$ cat config.mk
export PLATFORM = ihp-sg13g2
export DESIGN_NAME = wb_regfile_flat
export DESIGN_NICKNAME = d
export VERILOG_FILES = /design/src/rtl/wb_regfile_if.sv /design/src/rtl/wb_regfile.sv /design/src/flat_wrapper.sv
export SDC_FILE = /design/constraint.sdc
export NUM_CORES = 2
export LEC_CHECK = 0
export BUFFER_PORTS_ARGS = -buffer_cell sg13g2_buf_1
export CORE_MARGIN = 20
export CORE_UTILIZATION = 57
export CTS_CLUSTER_SIZE = 6
export DETAILED_ROUTE_END_ITERATION = 8
export PLACE_DENSITY_LB_ADDON = 0.08
export SYNTH_ARGS = -nofsm -noshare
export SYNTH_HDL_FRONTEND = slang
export SYNTH_SLANG_ARGS = --single-unit
$ cat constraint.sdc
create_clock -name clk -period 1.3 [get_ports clk]
set_input_delay 0.195 -clock clk [delete_from_list [all_inputs] [get_ports clk]]
set_output_delay 0.195 -clock clk [all_outputs]
set_load 0.02 [all_outputs]
$ cat src/rtl/wb_regfile_if.sv
// MEM/WB write-back bus, ID read ports and debug port of the integer register file.
// master drives the pipeline/read indices, slave (the register file) returns data.
interface wb_regfile_if #(
  parameter int XLEN  = 32,
  parameter int CNT_W = 32
);
  logic [XLEN-1:0]  mem_rd_data;
  logic [XLEN-1:0]  alu_data;
  logic [4:0]       mem_rd_addr;
  logic             memToReg;
  logic             regWrite;
  logic [4:0]       rs1_addr;
  logic [4:0]       rs2_addr;
  logic [4:0]       dbg_addr;
  logic [XLEN-1:0]  rs1_data;
  logic [XLEN-1:0]  rs2_data;
  logic [XLEN-1:0]  dbg_data;
  logic [XLEN-1:0]  wb_data;
  logic             wb_valid;
  logic [CNT_W-1:0] wb_count;

  modport master (
    output mem_rd_data, alu_data, mem_rd_addr, memToReg, regWrite,
    output rs1_addr, rs2_addr, dbg_addr,
    input  rs1_data, rs2_data, dbg_data, wb_data, wb_valid, wb_count
  );

  modport slave (
    input  mem_rd_data, alu_data, mem_rd_addr, memToReg, regWrite,
    input  rs1_addr, rs2_addr, dbg_addr,
    output rs1_data, rs2_data, dbg_data, wb_data, wb_valid, wb_count
  );
endinterface

$ cat src/rtl/wb_regfile.sv
// RV32I write-back stage and 32x32 register file with two ID read ports,
// registered debug read and retired-write counter. Option: WB_REGFILE_BYPASS_EN.
module wb_regfile #(
  parameter int XLEN  = 32,
  parameter int NREG  = 32,
  parameter int CNT_W = 32
) (
  input logic          clk,
  input logic          rst,
  wb_regfile_if.slave  bus
);

  logic [XLEN-1:0]  r_regs [NREG];
  logic [XLEN-1:0]  r_dbg_data;
  logic [CNT_W-1:0] r_wb_count;

  logic [XLEN-1:0]  w_wb_data;
  logic             w_wb_valid;
  logic [XLEN-1:0]  w_rs1_data;
  logic [XLEN-1:0]  w_rs2_data;

  // wb_valid gates on regWrite first so X on the other inputs during a bubble
  // resolves to 0 and cannot reach the array or the counter.
  assign w_wb_data  = bus.memToReg ? bus.mem_rd_data : bus.alu_data;
  assign w_wb_valid = bus.regWrite && (bus.mem_rd_addr != 5'd0);

  always_ff @(posedge clk) begin
    if (rst) begin
      for (int i = 0; i < NREG; i++) begin
        r_regs[i] <= '0;
      end
      r_dbg_data <= '0;
      r_wb_count <= '0;
    end else begin
      r_dbg_data <= (bus.dbg_addr == 5'd0) ? '0 : r_regs[bus.dbg_addr];
      if (w_wb_valid) begin
        r_regs[bus.mem_rd_addr] <= w_wb_data;
        r_wb_count              <= r_wb_count + 1'b1;
      end
    end
  end

  always_comb begin
    w_rs1_data = r_regs[bus.rs1_addr];
`ifdef WB_REGFILE_BYPASS_EN
    if (w_wb_valid && (bus.rs1_addr == bus.mem_rd_addr)) begin
      w_rs1_data = w_wb_data;
    end
`endif
    if (rst || (bus.rs1_addr == 5'd0)) begin
      w_rs1_data = '0;
    end
  end

  always_comb begin
    w_rs2_data = r_regs[bus.rs2_addr];
`ifdef WB_REGFILE_BYPASS_EN
    if (w_wb_valid && (bus.rs2_addr == bus.mem_rd_addr)) begin
      w_rs2_data = w_wb_data;
    end
`endif
    if (rst || (bus.rs2_addr == 5'd0)) begin
      w_rs2_data = '0;
    end
  end

  assign bus.rs1_data = w_rs1_data;
  assign bus.rs2_data = w_rs2_data;
  assign bus.dbg_data = r_dbg_data;
  assign bus.wb_data  = w_wb_data;
  assign bus.wb_valid = w_wb_valid;
  assign bus.wb_count = r_wb_count;

endmodule

$ cat src/flat_wrapper.sv
// flat-port wrapper written by rule: the top's interface ports become plain ports
module wb_regfile_flat 
#(
  parameter int XLEN  = 32,
  parameter int NREG  = 32,
  parameter int CNT_W = 32
)
  (clk, rst, bus_mem_rd_data, bus_alu_data, bus_mem_rd_addr, bus_memToReg, bus_regWrite, bus_rs1_addr, bus_rs2_addr, bus_dbg_addr, bus_rs1_data, bus_rs2_data, bus_dbg_data, bus_wb_data, bus_wb_valid, bus_wb_count);
  wb_regfile_if #(.XLEN(XLEN), .CNT_W(CNT_W)) bus_i ();
  input logic clk;
  input logic rst;
  input wire logic [$bits(bus_i.mem_rd_data)-1:0] bus_mem_rd_data;
  input wire logic [$bits(bus_i.alu_data)-1:0] bus_alu_data;
  input wire logic [$bits(bus_i.mem_rd_addr)-1:0] bus_mem_rd_addr;
  input wire logic [$bits(bus_i.memToReg)-1:0] bus_memToReg;
  input wire logic [$bits(bus_i.regWrite)-1:0] bus_regWrite;
  input wire logic [$bits(bus_i.rs1_addr)-1:0] bus_rs1_addr;
  input wire logic [$bits(bus_i.rs2_addr)-1:0] bus_rs2_addr;
  input wire logic [$bits(bus_i.dbg_addr)-1:0] bus_dbg_addr;
  output wire logic [$bits(bus_i.rs1_data)-1:0] bus_rs1_data;
  output wire logic [$bits(bus_i.rs2_data)-1:0] bus_rs2_data;
  output wire logic [$bits(bus_i.dbg_data)-1:0] bus_dbg_data;
  output wire logic [$bits(bus_i.wb_data)-1:0] bus_wb_data;
  output wire logic [$bits(bus_i.wb_valid)-1:0] bus_wb_valid;
  output wire logic [$bits(bus_i.wb_count)-1:0] bus_wb_count;
  assign bus_i.mem_rd_data = bus_mem_rd_data;
  assign bus_i.alu_data = bus_alu_data;
  assign bus_i.mem_rd_addr = bus_mem_rd_addr;
  assign bus_i.memToReg = bus_memToReg;
  assign bus_i.regWrite = bus_regWrite;
  assign bus_i.rs1_addr = bus_rs1_addr;
  assign bus_i.rs2_addr = bus_rs2_addr;
  assign bus_i.dbg_addr = bus_dbg_addr;
  assign bus_rs1_data = bus_i.rs1_data;
  assign bus_rs2_data = bus_i.rs2_data;
  assign bus_dbg_data = bus_i.dbg_data;
  assign bus_wb_data = bus_i.wb_data;
  assign bus_wb_valid = bus_i.wb_valid;
  assign bus_wb_count = bus_i.wb_count;
  wb_regfile #(.XLEN(XLEN), .NREG(NREG), .CNT_W(CNT_W)) u_core (.clk(clk), .rst(rst), .bus(bus_i));
endmodule
* Yosys cells after proc, flatten, opt, wreduce, memory -nomap -nowiden
Memory sizes are Yosys's and may differ from the RTL's. A register that Yosys moved wholly into a read port is not among the register bits.
Cells that the tools add are included.
** Operators by class
- Multiplexer cells :: 11
- Reduce and logical (&&, ||, !) cells :: 9
- Add/sub/neg operators :: 1
** Operators by type and width (number)
- two-way mux 32 bit :: 4
- adder 32 x 1 -> 32 bit (second input constant) :: 1
- OR reduction 32 bit :: 1
- zero test 5 bit :: 3
- two-way mux 1 bit :: 6
- two-way mux 5 bit :: 1
- nonzero test 5 bit :: 1
- logical OR 1 bit :: 2
- OR reduction 2 bit :: 1
- logical AND 1 bit :: 1
** Word-level totals
- Memories kept :: 1
- Bits in registers :: 32
- Output and inout bits :: 161
- Memory bits (writable) :: 1024
** Memory list
- u_core.r_regs :: words 32, bits a word 32, read ports 3, clocked after Yosys merged registers in 1, write ports 32, line wb_regfile.sv:13 : logic [XLEN-1:0] r_regs [NREG];

* Longest topological paths before layout
- Word-level depth :: 7
- Gate-level depth with buffers :: 11
- Depth with buffers taken out :: 5

* Least setup slack after synthesis
Ideal clock, no wire load.
- Path type :: input -> output
- Start point :: input bus_rs1_addr[2]
- End point :: output bus_rs1_data[15]
- Required time :: 1105 ps
- Path slack :: -96 ps
- Arrival :: 1201 ps
- Stages on the path :: 7
- Cells stage by stage :: buf_8 > buf_8 > buf_4 > buf_4 > mux4_1 > a22oi_1 > a221oi_1
** On the way
- Longest elaborated chain between the ends :: 3
** RTL lines
- start, declared :: line flat_wrapper.sv:17 : input wire logic [$bits(bus_i.rs1_addr)-1:0] bus_rs1_addr;
- branches (longest 2 deep; another with memory read (32 x 32 bit))
- two-way mux 32 bit (*) :: line wb_regfile.sv:50 : if (rst || (bus.rs1_addr == 5'd0)) begin
- end, declared :: line flat_wrapper.sv:20 : output wire logic [$bits(bus_i.rs1_data)-1:0] bus_rs1_data;
Every way passes the cells marked *.

* Worst setup path in the final report
- Start point :: input bus_rs2_addr[0]
- End point :: output bus_rs2_data[3]
** On the way
- Longest elaborated chain between the ends :: 3
** RTL lines
- start, declared :: line flat_wrapper.sv:18 : input wire logic [$bits(bus_i.rs2_addr)-1:0] bus_rs2_addr;
- branches (longest 2 deep; another with memory read (32 x 32 bit))
- two-way mux 32 bit (*) :: line wb_regfile.sv:62 : if (rst || (bus.rs2_addr == 5'd0)) begin
- end, declared :: line flat_wrapper.sv:21 : output wire logic [$bits(bus_i.rs2_data)-1:0] bus_rs2_data;
Marked as above.

==> results.md <==
- Status: finished with violations
- Failing checks: fanout limit, setup timing
- Detailed placer's ending HPWL: 338 mm
- I/O Pins: 249
- Worst vdd ir: 36800 µV
- Reg-to-reg startpoint: u_core.bus.wb_count[10]$_SDFFE_PP0P_
- Die ar.: 256000 µm²
- CTS Buf Count: 225
- Antenna violations before repair: 5
- Placer Congestion: 0.583
- Final nets: 9288
- Wire length of the first global-routing pass: 591 mm
- Largest net degree at the start of global routing: 17
- Vias: 68800
- Placed cell area: 154000 µm²
- Yosys top cell area share: 0.417
- Final design area excluding fillers: 170000 µm²
- Final setup fails: 83
- Die Span X: 506 µm
- Critical Path AT: 2.03 ns
- Grt total ovfl: 0
- Clk network pwr share: 0.416
- Crit end category: primary output
- Vias in the first global route: 64100
- Sw frac: 0.183
- Synth Warn #: 1
- Synth top area cells: dfrbpq_1, mux4_1, nand3b_1
- Commonest non-fill, non-tap cells in the layout: o21ai_1, buf_1, tiehi
- CP max stage cell: a221oi_1
- Starting Density: 0.577
- Leakage: 4430 nW
- Seq/Total Area, Yosys: 0.417
- Fin crit share: 1.71
- Share of post-route cells with drive strength above 1: 0.217
- Final Hold Viols: 0
- Commonest non-fill, non-tap cell in the layout: o21ai_1
- PwrDens: 553 nW/µm²
- GRT Util Overall: 0.208
- # Taps: 0
- Ys flop type: dfrbpq_1
- Hold Path Class: primary input to flop
- Hold path depth: 4
- Final WL: 433 mm
- Critical path's most frequent cell: buf_8
- DRT Pass-1 Iters: 5
- WL/cell: 47.0 µm
- GRT Metal4 Usage: 0.0397
- Slew Viols, Final: 0
- Vias/cell: 7.47
- CTS tree: built
- Worst Setup Path Type: primary input to primary output
- WP data required: 1.11 ns
- Core box area: 215000 µm²
- Post-Syn Instances: 6267
- Seq pwr share: 0.475
- FMAX: 0.449 GHz
- Inst Count DP: 8814
- Metal2 Resource Use GR: 0.476
- Final clock skew: 0.0122 ns
- Routed Antenna Nets: 0
- Internal power: 76.7 mW
- Multi-input logic area: 63500 µm²
- RSZ-0062 raised after global routing: yes
- Cell Area, Synth: 124000 µm²
- Max cap viols: 0
- Slew headroom: 0.713
- H-tree Lvls: 5
- Worst slew pin tran: 0.720 ns
- FF-to-FF path depth: 7
- First DRT Iteration DRCs: 7599
- Crit path from: bus_rs2_addr[0]
- Power share of the combinational group: 0.109
- Slowest stage delay, CP: 0.62 ns
- Hold Slack: 0.140 ns
- Worst r2r dst: u_core.bus.wb_count[23]$_SDFFE_PP0P_
- Synth-to-layout area growth: 37.1%
- Tmin final: 2.23 ns
- PortBufs: 248
- Register-to-Register Setup Slack: -0.08 ns
- Top Usage Layer GRT: Metal2
- DR DRC count: 0
- Register bit total from synthesis: 1056
- Clk buf depth: 4
- FILL cells: 7852
- Post-synth cell types: 34
- Die Y: 506 µm
- Setup slack after layout: -0.929 ns
- Area leader, netlist: dfrbpq_1
- Sw power: 17.2 mW
- Clock transition at path regs: 0.02 ns
- Critical Path Start Type: primary input
- Metal3 Usage GRT: 0.331
- Worst-path maximum fanout: 8
- Hold_buf cts: 0
- Area occupied by registers: 52200 µm²
- Worst-Skew Late Latency: 0.44 ns
- Clock root cell: buf_16
- CTS Sinks: 1056
- Max-fanout violation count: 2
- Final Non-Filler Cells: 9217
- Site Rows: 122
- Setup crit end: bus_rs2_data[3]
- Mean post-synth cell area: 19.8 µm²
- Worst-path cell chain: buf_16 -> buf_16 -> buf_8 -> buf_8 -> buf_2 -> mux4_1 -> a221oi_1 -> a221oi_1 -> buf_4 -> buf_8
## sequential cells by signal (all words and copies together), names as in the netlist
signal and cells:
u_core.bus.wb_count 32, u_core.bus.dbg_data 32, u_core.r_regs 992
## layer usage
layer	routed length, µm	vias up
Metal2	186000	32900
Metal4	54500	243
Metal3	189000	5560
Metal1	-	30100
Metal5	3440	-
## what timing repair did
action	CTS	global route
setup endpoints to repair	88	91
gates resized for setup	454	252
pin swaps	119	140
setup buffers	84	90
## through the flow
step / setup TNS (ns) / setup slack [ns] / total power, mW / util
2_1_floorplan: -0.425 / -0.0280 / 50.2 / -
3_3_place_gp: -194.48 / -1.07 / 54.2 / 0.718
3_5_place_dp: -219.22 / -1.31 / 54.3 / 0.718
4_1_cts: -37.42 / -1.01 / 93.0 / 0.782
5_1_grt: -41.64 / -1.05 / 95.2 / 0.791
6_report: -33.91 / -0.929 / 93.9 / 0.791
## synthesized netlist by cell type (all sizes together) (96+ instances only)
cell type	n
a221oi	181
mux2	363
mux4	548
nor2	96
nand3b	1000
dfrbpq	1056
buf	853
nor2b	152
o21ai	1180
a22oi	139
nand2	138
a21oi	192
## cell families (layout without fill, tap and decap cells)
kind of cell / count (synthesis) / count (layout) / share of synthesized area
xor gates and xnor gates: 15 / 15 / 0.00176
other: 1 / 1059 / 0.0000586
AOI/OAI and AO/OA: 1701 / 1701 / 0.135
muxes: 911 / 911 / 0.222
DFF: 1056 / 1056 / 0.417
buffers and inverters: 916 / 2808 / 0.0739
and+or+nand+nor: 1667 / 1667 / 0.150
## worst max-delay path: cells and delay by family
family,cells,cell delay [ns]
buffers and inverters,7,0.81
multiplexers,1,0.26
AO/OA/AOI/OAI,2,0.76
## how the worst min path moves through the flow
stage	to	slack, ns	from
detailed placement	u_core.r_regs[26][3]$_SDFFCE_PN0P_	0.31	u_core.r_regs[26][3]$_SDFFCE_PN0P_
global placement	u_core.r_regs[26][3]$_SDFFCE_PN0P_	0.30	u_core.r_regs[26][3]$_SDFFCE_PN0P_
floorplan	u_core.r_regs[10][31]$_SDFFCE_PN0P_	0.29	u_core.r_regs[10][31]$_SDFFCE_PN0P_
CTS	u_core.r_regs[19][7]$_SDFFCE_PN0P_	0.02	bus_mem_rd_data[7]
global route	u_core.r_regs[18][7]$_SDFFCE_PN0P_	0.04	bus_mem_rd_data[7]
finish	u_core.r_regs[19][7]$_SDFFCE_PN0P_	0.14	bus_mem_rd_data[7]
## power groups by stage
stage | sequential, mW | combinational [mW] | clock (mW)
5_1_grt | 44.6 | 10.6 | 40.0
6_report | 44.6 | 10.2 | 39.1
3_5_place_dp | 44.9 | 9.46 | 0
3_3_place_gp | 44.8 | 9.38 | 0
4_1_cts | 44.6 | 9.77 | 38.7
2_1_floorplan | 44.8 | 5.40 | 0
## final cells by class
class / count / share of cell area
clock buffer: 241 / 0.0643
multi-input combinational: 4294 / 0.374
tie: 1056 / 0.0451
inverter: 63 / 0.00205
antenna: 3 / 0.0000961
timing repair buffer: 2504 / 0.208
sequential: 1056 / 0.307
No activity file was read; power rests on OpenSTA's default activity.
